File: src/rtl/uart_pkg.sv
// Shared widths, reset divisor and types for the UART fractional baud generator.
package uart_pkg;

  localparam int BAUD_DIV_W        = 16;
  localparam int BAUD_FRAC_W       = 4;
  localparam int BAUD_DIV_INT_RST  = 868;
  localparam int BAUD_DIV_FRAC_RST = 1;

  typedef struct packed {
    logic [BAUD_DIV_W-1:0]  div_int;
    logic [BAUD_FRAC_W-1:0] div_frac;
  } baud_div_t;

  typedef enum logic {
    STRB_END = 1'b0,
    STRB_MID = 1'b1
  } strb_pos_e;

endpackage

File: src/rtl/uart_baud_chan.sv
// One baud channel: period down-counter, fractional accumulator, pending divisor
// handling and a strobe at either the end or the middle of each bit period.
module uart_baud_chan
  import uart_pkg::*;
#(
  parameter int        DIV_W        = BAUD_DIV_W,
  parameter int        FRAC_W       = BAUD_FRAC_W,
  parameter int        DIV_INT_RST  = BAUD_DIV_INT_RST,
  parameter int        DIV_FRAC_RST = BAUD_DIV_FRAC_RST,
  parameter strb_pos_e POS          = STRB_END
) (
  input  logic              clk,
  input  logic              rst_n,
  input  logic              en,
  input  logic              restart,
  input  logic              load,
  input  logic [DIV_W-1:0]  sh_int,
  input  logic [FRAC_W-1:0] sh_frac,
  input  logic [DIV_W-1:0]  sh_int_nxt,
  input  logic [FRAC_W-1:0] sh_frac_nxt,
  output logic              strb,
  output logic              pend_nxt
);

  localparam logic [DIV_W-1:0] ONE_D   = {{(DIV_W-1){1'b0}}, 1'b1};
  localparam logic [DIV_W:0]   ONE_P   = {{DIV_W{1'b0}}, 1'b1};
  localparam logic [DIV_W-1:0] RST_INT = DIV_INT_RST[DIV_W-1:0];
  localparam logic [DIV_W-1:0] RST_CNT = RST_INT - ONE_D;

  logic [DIV_W-1:0]  act_int_r;
  logic [FRAC_W-1:0] act_frac_r;
  logic [FRAC_W-1:0] acc_r;
  logic [DIV_W-1:0]  cnt_r;
  logic [DIV_W:0]    per_r;
  logic              pend_r;
  logic              strb_r;

  logic              idle_s;
  logic              reload_s;
  logic              apply_s;
  logic              hit_s;
  logic [DIV_W-1:0]  int_base_s;
  logic [FRAC_W-1:0] frac_base_s;
  logic [FRAC_W-1:0] acc_base_s;
  logic [FRAC_W:0]   sum_s;
  logic [DIV_W:0]    per_nxt_s;
  logic [DIV_W:0]    cnt_load_s;
  logic              pend_nxt_s;

  // Next-period arithmetic; a pending shadow divisor replaces the active one at the boundary.
  always_comb begin
    idle_s      = !en || restart;
    reload_s    = !idle_s && (cnt_r == '0);
    apply_s     = reload_s && pend_r;
    int_base_s  = apply_s ? sh_int  : act_int_r;
    frac_base_s = apply_s ? sh_frac : act_frac_r;
    acc_base_s  = apply_s ? '0      : acc_r;
    sum_s       = {1'b0, acc_base_s} + {1'b0, frac_base_s};
    per_nxt_s   = {1'b0, int_base_s} + {{DIV_W{1'b0}}, sum_s[FRAC_W]};
    cnt_load_s  = per_nxt_s - ONE_P;
    if (POS == STRB_MID) begin
      hit_s = ({1'b0, cnt_r} == (per_r - (per_r >> 1)));
    end else begin
      hit_s = (cnt_r == '0);
    end
    if (idle_s) begin
      pend_nxt_s = 1'b0;
    end else if (load) begin
      pend_nxt_s = 1'b1;
    end else if (reload_s) begin
      pend_nxt_s = 1'b0;
    end else begin
      pend_nxt_s = pend_r;
    end
  end

  // Channel state: idle follows the shadow, enabled counts down and reloads at zero.
  always_ff @(posedge clk or negedge rst_n) begin
    if (!rst_n) begin
      act_int_r  <= RST_INT;
      act_frac_r <= DIV_FRAC_RST[FRAC_W-1:0];
      acc_r      <= '0;
      cnt_r      <= RST_CNT;
      per_r      <= {1'b0, RST_INT};
      pend_r     <= 1'b0;
      strb_r     <= 1'b0;
    end else begin
      pend_r <= pend_nxt_s;
      strb_r <= !idle_s && hit_s;
      if (idle_s) begin
        act_int_r  <= sh_int_nxt;
        act_frac_r <= sh_frac_nxt;
        acc_r      <= '0;
        per_r      <= {1'b0, sh_int_nxt};
        cnt_r      <= sh_int_nxt - ONE_D;
      end else if (reload_s) begin
        act_int_r  <= int_base_s;
        act_frac_r <= frac_base_s;
        acc_r      <= sum_s[FRAC_W-1:0];
        per_r      <= per_nxt_s;
        cnt_r      <= cnt_load_s[DIV_W-1:0];
      end else begin
        cnt_r <= cnt_r - ONE_D;
      end
    end
  end

  assign strb     = strb_r;
  assign pend_nxt = pend_nxt_s;

endmodule

File: src/rtl/uart_baudgen_frac.sv
// Fractional baud-rate generator: shadow divisor register with clamp, and
// independent TX (bit end) and RX (bit middle) strobe channels.
module uart_baudgen_frac
  import uart_pkg::*;
#(
  parameter int DIV_W        = BAUD_DIV_W,
  parameter int FRAC_W       = BAUD_FRAC_W,
  parameter int DIV_INT_RST  = BAUD_DIV_INT_RST,
  parameter int DIV_FRAC_RST = BAUD_DIV_FRAC_RST
) (
  input  logic              clk,
  input  logic              rst_n,
  input  logic [DIV_W-1:0]  i_div_int,
  input  logic [FRAC_W-1:0] i_div_frac,
  input  logic              i_div_load,
  input  logic              i_tx_en,
  input  logic              i_rx_en,
  input  logic              i_rx_resync,
  output logic              o_tx_strb,
  output logic              o_rx_strb,
  output logic              o_div_pending
);

  localparam logic [DIV_W-1:0] MIN_DIV = {{(DIV_W-2){1'b0}}, 2'b10};

  logic [DIV_W-1:0]  sh_int_r;
  logic [FRAC_W-1:0] sh_frac_r;
  logic              div_pending_r;

  logic [DIV_W-1:0]  div_int_clamp_s;
  logic [DIV_W-1:0]  sh_int_nxt_s;
  logic [FRAC_W-1:0] sh_frac_nxt_s;
  logic              tx_pend_nxt_s;
  logic              rx_pend_nxt_s;

  // Clamp the integer divisor so a period is never shorter than two clocks.
  always_comb begin
    if (i_div_int < MIN_DIV) begin
      div_int_clamp_s = MIN_DIV;
    end else begin
      div_int_clamp_s = i_div_int;
    end
    if (i_div_load) begin
      sh_int_nxt_s  = div_int_clamp_s;
      sh_frac_nxt_s = i_div_frac;
    end else begin
      sh_int_nxt_s  = sh_int_r;
      sh_frac_nxt_s = sh_frac_r;
    end
  end

  // Shadow divisor and the registered pending flag.
  always_ff @(posedge clk or negedge rst_n) begin
    if (!rst_n) begin
      sh_int_r      <= DIV_INT_RST[DIV_W-1:0];
      sh_frac_r     <= DIV_FRAC_RST[FRAC_W-1:0];
      div_pending_r <= 1'b0;
    end else begin
      sh_int_r      <= sh_int_nxt_s;
      sh_frac_r     <= sh_frac_nxt_s;
      div_pending_r <= tx_pend_nxt_s | rx_pend_nxt_s;
    end
  end

  uart_baud_chan #(
    .DIV_W       (DIV_W),
    .FRAC_W      (FRAC_W),
    .DIV_INT_RST (DIV_INT_RST),
    .DIV_FRAC_RST(DIV_FRAC_RST),
    .POS         (STRB_END)
  ) u_tx_chan (
    .clk        (clk),
    .rst_n      (rst_n),
    .en         (i_tx_en),
    .restart    (1'b0),
    .load       (i_div_load),
    .sh_int     (sh_int_r),
    .sh_frac    (sh_frac_r),
    .sh_int_nxt (sh_int_nxt_s),
    .sh_frac_nxt(sh_frac_nxt_s),
    .strb       (o_tx_strb),
    .pend_nxt   (tx_pend_nxt_s)
  );

  uart_baud_chan #(
    .DIV_W       (DIV_W),
    .FRAC_W      (FRAC_W),
    .DIV_INT_RST (DIV_INT_RST),
    .DIV_FRAC_RST(DIV_FRAC_RST),
    .POS         (STRB_MID)
  ) u_rx_chan (
    .clk        (clk),
    .rst_n      (rst_n),
    .en         (i_rx_en),
    .restart    (i_rx_resync),
    .load       (i_div_load),
    .sh_int     (sh_int_r),
    .sh_frac    (sh_frac_r),
    .sh_int_nxt (sh_int_nxt_s),
    .sh_frac_nxt(sh_frac_nxt_s),
    .strb       (o_rx_strb),
    .pend_nxt   (rx_pend_nxt_s)
  );

  assign o_div_pending = div_pending_r;

endmodule

File: config.mk
export PLATFORM = ihp-sg13g2
export DESIGN_NAME = uart_baudgen_frac
export DESIGN_NICKNAME = d
export VERILOG_FILES = /design/src/rtl/uart_pkg.sv /design/src/rtl/uart_baud_chan.sv /design/src/rtl/uart_baudgen_frac.sv
export SDC_FILE = /design/constraint.sdc
export NUM_CORES = 1
export LEC_CHECK = 0
export ABC_AREA = 1
export ABC_CLOCK_PERIOD_IN_PS = 3900
export BUFFER_PORTS_ARGS = -buffer_cell sg13g2_buf_2
export CORE_ASPECT_RATIO = 1.25
export CORE_MARGIN = 22
export CORE_UTILIZATION = 62
export DETAILED_ROUTE_END_ITERATION = 10
export PLACE_DENSITY = 0.86
export RECOVER_POWER = 100
export SETUP_SLACK_MARGIN = 0.1
export SYNTH_ARGS = -nofsm -noshare
export SYNTH_HDL_FRONTEND = slang
export SYNTH_HIERARCHICAL = 1
export SYNTH_SLANG_ARGS = --single-unit
File: constraint.sdc
create_clock -name clk -period 3.9 [get_ports clk]
set_input_delay 0.39 -clock clk [delete_from_list [all_inputs] [get_ports clk]]
set_output_delay 0.39 -clock clk [all_outputs]
set_load 0.005 [all_outputs]
Word level (Yosys, flattened, before mapping)
Index checks and enable logic that the tools add are counted.
{ "word_totals": {"word_cells": 74, "register_bits": 122, "out_inout_bits": 3} }
{ "op_classes": {"order_cmp": 1, "addsub": 10, "reduce_logical": 11, "n_eq_ne": 2, "bitwise_logic": 1, "mux": 33} }
{ "ops": {"columns": ["cell", "n"], "rows": [
  ["2-to-1 mux 16 bit", 12],
  ["subtractor 16 x 1 -> 16 bit, second input constant", 5],
  ["2-to-1 mux 4 bit", 13],
  ["2-to-1 mux 17 bit", 2],
  ["logical NOT 16 bit", 2],
  ["adder 16 x 1 -> 17 bit", 1],
  ["equality test 16 x 17 -> 1 bit", 1],
  ["subtractor 17 x 16 -> 17 bit", 1],
  ["adder 16 x 1 -> 16 bit", 1],
  ["< comparator 16 x 2 -> 1 bit, second input constant", 1],
  ["adder 4 x 4 -> 5 bit", 2],
  ["2-to-1 mux 1 bit", 6],
  ["logical AND 1 bit", 5],
  ["logical NOT 1 bit", 2],
  ["inequality test 2 x 1 -> 1 bit, second input constant", 1],
  ["nonzero test 2 bit", 1],
  ["logical OR 1 bit", 1],
  ["OR 1 bit", 1]
]} }

Longest topological paths before layout
{ "depth": {"depth_word": 11, "mapped_depth": 30, "depth_no_buf": 29} }

By module
Netlist, hierarchy kept.
{ "by_module_without_submodules": {"columns": ["mod", "cells_each", "seq_area_each_um2", "n_inst", "area_per_inst_um2"], "rows": [
  ["uart_baud_chan (u_rx_chan)", 561, 2890.3, 1, 7237.6],
  ["uart_baud_chan (u_tx_chan)", 368, 2057.5, 1, 4887.7],
  ["uart_baudgen_frac", 90, 1028.8, 1, 1689.2]
]} }

Least setup slack after synthesis
No wires, ideal clock.
{ "synth_timing": {"kind": "register to register", "start": "register u_tx_chan.cnt_r[0]", "end": "register u_tx_chan.cnt_r[13]", "slack_ps": 943, "required_ps": 3774, "arrival_time_ps": 2831, "setup_time_ps": 126, "path_stages_with_launch": 26, "synth_period_minus_slack_ps": 2957, "path_cell_list": "dfrbpq_1 -> nand2_2 -> nor3_2 -> nand4_1 -> nor3_2 -> nand3_1 -> nor3_2 -> nand2_2 -> nor2b_2 -> buf_8 -> nor2_1 -> a21oi_1 -> a21oi_1 -> nor2b_2 -> nor3_2 -> nand4_1 -> nor3_2 -> nand4_1 -> nor2_2 -> nand2_2 -> nor2b_2 -> nand2_1 -> nand2b_2 -> nand3_1 -> nand2_1 -> o21ai_1"} }
{ "synth_between": {"elab_chain_cells": 9, "elab_cells_between_ends": 12, "classes_between": "4 x add/sub; 5 x mux; 3 x reduce/logical"} }
{ "synth_lines": {"columns": ["element", "line", "text"], "rows": [
  ["start: declaration", "uart_baud_chan.sv:33", "logic [DIV_W-1:0] cnt_r;"],
  ["start signal: assignment", "uart_baud_chan.sv:95", "cnt_r <= sh_int_nxt - ONE_D;"],
  ["start signal: assignment", "uart_baud_chan.sv:101", "cnt_r <= cnt_load_s[DIV_W-1:0];"],
  ["start signal: assignment", "uart_baud_chan.sv:103", "cnt_r <= cnt_r - ONE_D;"],
  ["logical NOT 16 bit", "uart_baud_chan.sv:53", "reload_s = !idle_s && (cnt_r == '0);"],
  ["logical AND 1 bit", "uart_baud_chan.sv:53", null],
  ["logical AND 1 bit", "uart_baud_chan.sv:54", "apply_s = reload_s && pend_r;"],
  ["2-to-1 mux 4 bit, on equally long branches", "uart_baud_chan.sv:57, uart_baud_chan.sv:56", null],
  ["adder 4 x 4 -> 5 bit", "uart_baud_chan.sv:58", "sum_s = {1'b0, acc_base_s} + {1'b0, frac_base_s};"],
  ["adder 16 x 1 -> 16 bit", "uart_baud_chan.sv:59", "per_nxt_s = {1'b0, int_base_s} + {{DIV_W{1'b0}}, sum_s[FRAC_W]};"],
  ["subtractor 16 x 1 -> 16 bit", "uart_baud_chan.sv:60", "cnt_load_s = per_nxt_s - ONE_P;"],
  ["2-to-1 mux 16 bit *", "uart_baud_chan.sv:96", "end else if (reload_s) begin"],
  ["2-to-1 mux 16 bit *", "uart_baud_chan.sv:90", "if (idle_s) begin"]
]} }
Every way passes the cells marked *; elsewhere a longest branch is shown, timed or not.
A chain may end at the register's enable or synchronous reset.

Worst setup path in the final report
Same ends and word-level chain as after synthesis.

==> impl_metrics.py <==
metrics = {
    "status": {
        "status": "finished with violations",
        "violations": "max-fanout violations",
    },
    "timing": {
        "rsz0062_at_grt": "no",
        "slew_viol_final": 0,
        "setup_viol": 0,
        "worst_pin_slew_ps": 323,
        "slew_headroom_pct": 87.1,
        "whs_ps": 264,
        "fin_setup_tns_ps": 0,
        "post-route-period-util_pct": 89.9,
        "clock_skew_ps": 7.06,
        "min_period_ps": 3510,
        "clock.fmax_mhz": 285,
        "hold_violations": 0,
        "drv_fanout": 1,
    },
    "setup_path": {
        "worst_ep_required_time_ps": 4140,
        "timing.rr.start": "u_tx_chan/cnt_r[0]",
        "slowest_stage": "nand4_1",
        "path_class": "reg -> reg",
        "critPathBufInv": 5,
        "path_common_cell": "nor3_2",
        "crit_start": "u_tx_chan/cnt_r[0]",
        "start_kind": "flip-flop",
        "critical-path-top-delay-family": "simple AND/OR/NAND/NOR gates",
        "crit_path_end_kind": "flip-flop",
        "max_stage_delay_ps": 220,
        "path_max_fanout": 8,
        "worstPathArrival_ps": 3740,
    },
    "global_routing": {
        "track_usage_pct": 10.2,
        "grt_pass1_vias": 6982,
        "antenna_found_initial": 0,
        "grt_pass1_wl_um": 44200,
        "grt_overflow_total": 0,
        "grt_max_degree": 17,
    },
    "floorplanning": {
        "rows": 43,
        "core_um2": 21600,
        "num_io_pins": 29,
        "die_h_um": 211,
        "die_w_um": 178,
        "initial_utilization_pct": 63.9,
        "die_area_um2": 37400,
        "n_tap_cell": 0,
    },
    "pwr": {
        "power_density_nw_per_um2": 254,
        "ir_worst_vdd_v": 0.00546,
        "p_leak_nw": 476,
    },
    "clock_tree": {
        "cts_hold_buf": 0,
        "cts-root-buf": "buf_8",
        "numClockSinks": 122,
        "cts_tree": "done",
        "worstSkewPairLatency_ps": 360,
        "clk_pin_slew_ps": 20,
        "cts_buffers": 49,
        "cts.htree.levels": 5,
        "clock_tree.buffer_depth": 3,
        "cts-resized-gates": 0,
    },
    "yosys": {
        "syn_avg_cell_area_um2": 13.6,
        "ys_seq_area_share_pct": 43.3,
        "synth_seq_cells": 122,
        "synth_cells": 1019,
        "netlist_area_um2": 13800,
        "synth_cell_types": 35,
        "syn-num-nets": 1045,
        "yosys_most_used_dff": "dfrbpq_1",
        "synth_warnings": 5,
    },
    "worst_hold_path": {
        "hp-start": "i_div_int[8]",
        "hold_class": "in -> reg",
    },
    "run": {
        "drv_cap": 0,
    },
    "drt": {
        "num_vias": 7312,
        "viasPerCell": 6.40,
        "maxUsedRoutingLayer": "Metal5",
        "drc_errors": 0,
        "wirelength_um": 27800,
        "drt-wirelength-per-cell_um": 24.3,
        "drt_iter0_markers": 595,
        "ant_nets": 0,
        "wl_metal2_um": 15200,
        "wl_metal3_um": 10400,
        "drtPass1Iterations": 5,
        "route.metal4.wl_um": 2180,
    },
    "placed_design": {
        "hpwl_um": 20300,
        "numPlacedInstances": 1073,
        "place_area_um2": 14200,
        "gp_congestion": 0.472,
        "io_buffers": 28,
    },
    "finish": {
        "final_cells": 1142,
        "n_fill_cell": 966,
        "final_nets": 1164,
        "area_delta_synth_final_pct": 14.4,
        "diodes": 0,
        "design_area_um2": 15800,
        "drive_gt1_share_pct": 10.2,
        "post-route-util_pct": 73.1,
    },
}
power by group:
| part | total, mW | internal, mW | switching, mW |
|---|---|---|---|
| sequential | 1.89 | 1.83 | 0.0615 |
| clock | 1.70 | 1.22 | 0.482 |
| combinational | 0.418 | 0.163 | 0.256 |
| total | 4.01 | 3.21 | 0.799 |
state kept, by name, summed over array words and instances (netlist names), 4 cells and up:
| signal | cells |
|---|---|
| u_tx_chan/act_frac_r | 4 |
| u_rx_chan/cnt_r | 16 |
| u_rx_chan/act_int_r | 16 |
| u_tx_chan/act_int_r | 16 |
| sh_int_r | 16 |
| u_rx_chan/acc_r | 4 |
| u_rx_chan/act_frac_r | 4 |
| u_rx_chan/per_r | 17 |
| u_tx_chan/cnt_r | 16 |
| sh_frac_r | 4 |
| u_tx_chan/acc_r | 4 |
what timing repair did:
item / 4_1_cts / 5_1_grt
pin swaps: 1 / 3
endpoints found under the setup margin: 4 / 8
cloned: 0 / 0
setup buffers: 3 / 11
path summary, 6_finish.rpt:
path | to | slack, ps | cells after the start
min in group asynchronous | u_rx_chan/act_int_r[3] | 320 | 1
min | sh_int_r[8] | 260 | 4
max | u_tx_chan/cnt_r[13] | 390 | 28
max reg2reg | u_tx_chan/cnt_r[13] | 390 | 28
min reg2reg | u_tx_chan/acc_r[3] | 310 | 2
max in group asynchronous | u_tx_chan/act_int_r[8] | 2500 | 5
layout make-up:
cell class                      count  area (um^2)  area share (%)
Clock buffer                       49         1500            9.52
Clock inverter                      6         32.7           0.207
Inverter                          146          798            5.05
Multi-Input combinational cell    719         6690            42.3
Sequential cell                   122         5980            37.8
Tie cell                            1         7.26          0.0459
Timing Repair Buffer               99          791            5.01
synthesized netlist by cell type (all sizes together), types with 6 or more instances:
cell    count  area [um^2]
dfrbpq    122         5980
nor2      109          835
o21ai     104          943
nand2b     28          259
nand3      59          535
nand2     167         1260
nor3       29          343
nand4      19          207
a21o        7         88.9
buf        30          283
a21oi      75          691
nor2b      37          376
inv       146          802
a22oi       8         86.8
mux2       15          274
xnor2      39          566
nand3b      6         76.2
layout by cell type, fill, tap and decap left out, types with 15 or more instances in the layout:
cell type / synthesis / routed
a21oi_1: 73 / 73
buf_1: 24 / 73
buf_16: 0 / 16
buf_2: 1 / 23
buf_8: 3 / 34
dfrbpq_1: 122 / 122
inv_1: 142 / 150
mux2_1: 14 / 15
nand2_1: 155 / 159
nand2b_1: 27 / 27
nand3_1: 59 / 59
nand4_1: 19 / 19
nor2_1: 97 / 99
nor2b_1: 26 / 29
nor3_1: 18 / 19
o21ai_1: 104 / 104
xnor2_1: 39 / 39
stage by stage:
stage,power (mW),worst slack (ps)
floorplan,2.18,943
global placement,2.29,162
detailed placement,2.30,79.0
CTS,4.00,148
global route,4.14,43.2
finish,4.01,393
routing by layer:
layer | up-vias | global-route usage, %
Metal1 | 3636 | -
Metal4 | 2 | 0.371
Metal3 | 366 | 13.9
Metal5 | - | 0
Metal2 | 3308 | 27.9
tightest hold or removal path: cells and delay by family:
kind,cells,cell delay (ps)
buffers and inverters,2,110
AOI/OAI and AO/OA,1,40
and+or+nand+nor,1,60
logic make-up (layout without fill, tap and decap cells):
kind of cell	Yosys count	count (layout)	synth area share, %
flops	122	122	43.3
simple gates	466	466	29.0
xor+xnor	44	44	4.62
buf+inv	177	300	7.96
mux	15	15	1.98
other cells	1	1	0.0525
compound gates	194	194	13.1
Note: power is estimated with default switching activity, not from simulation.
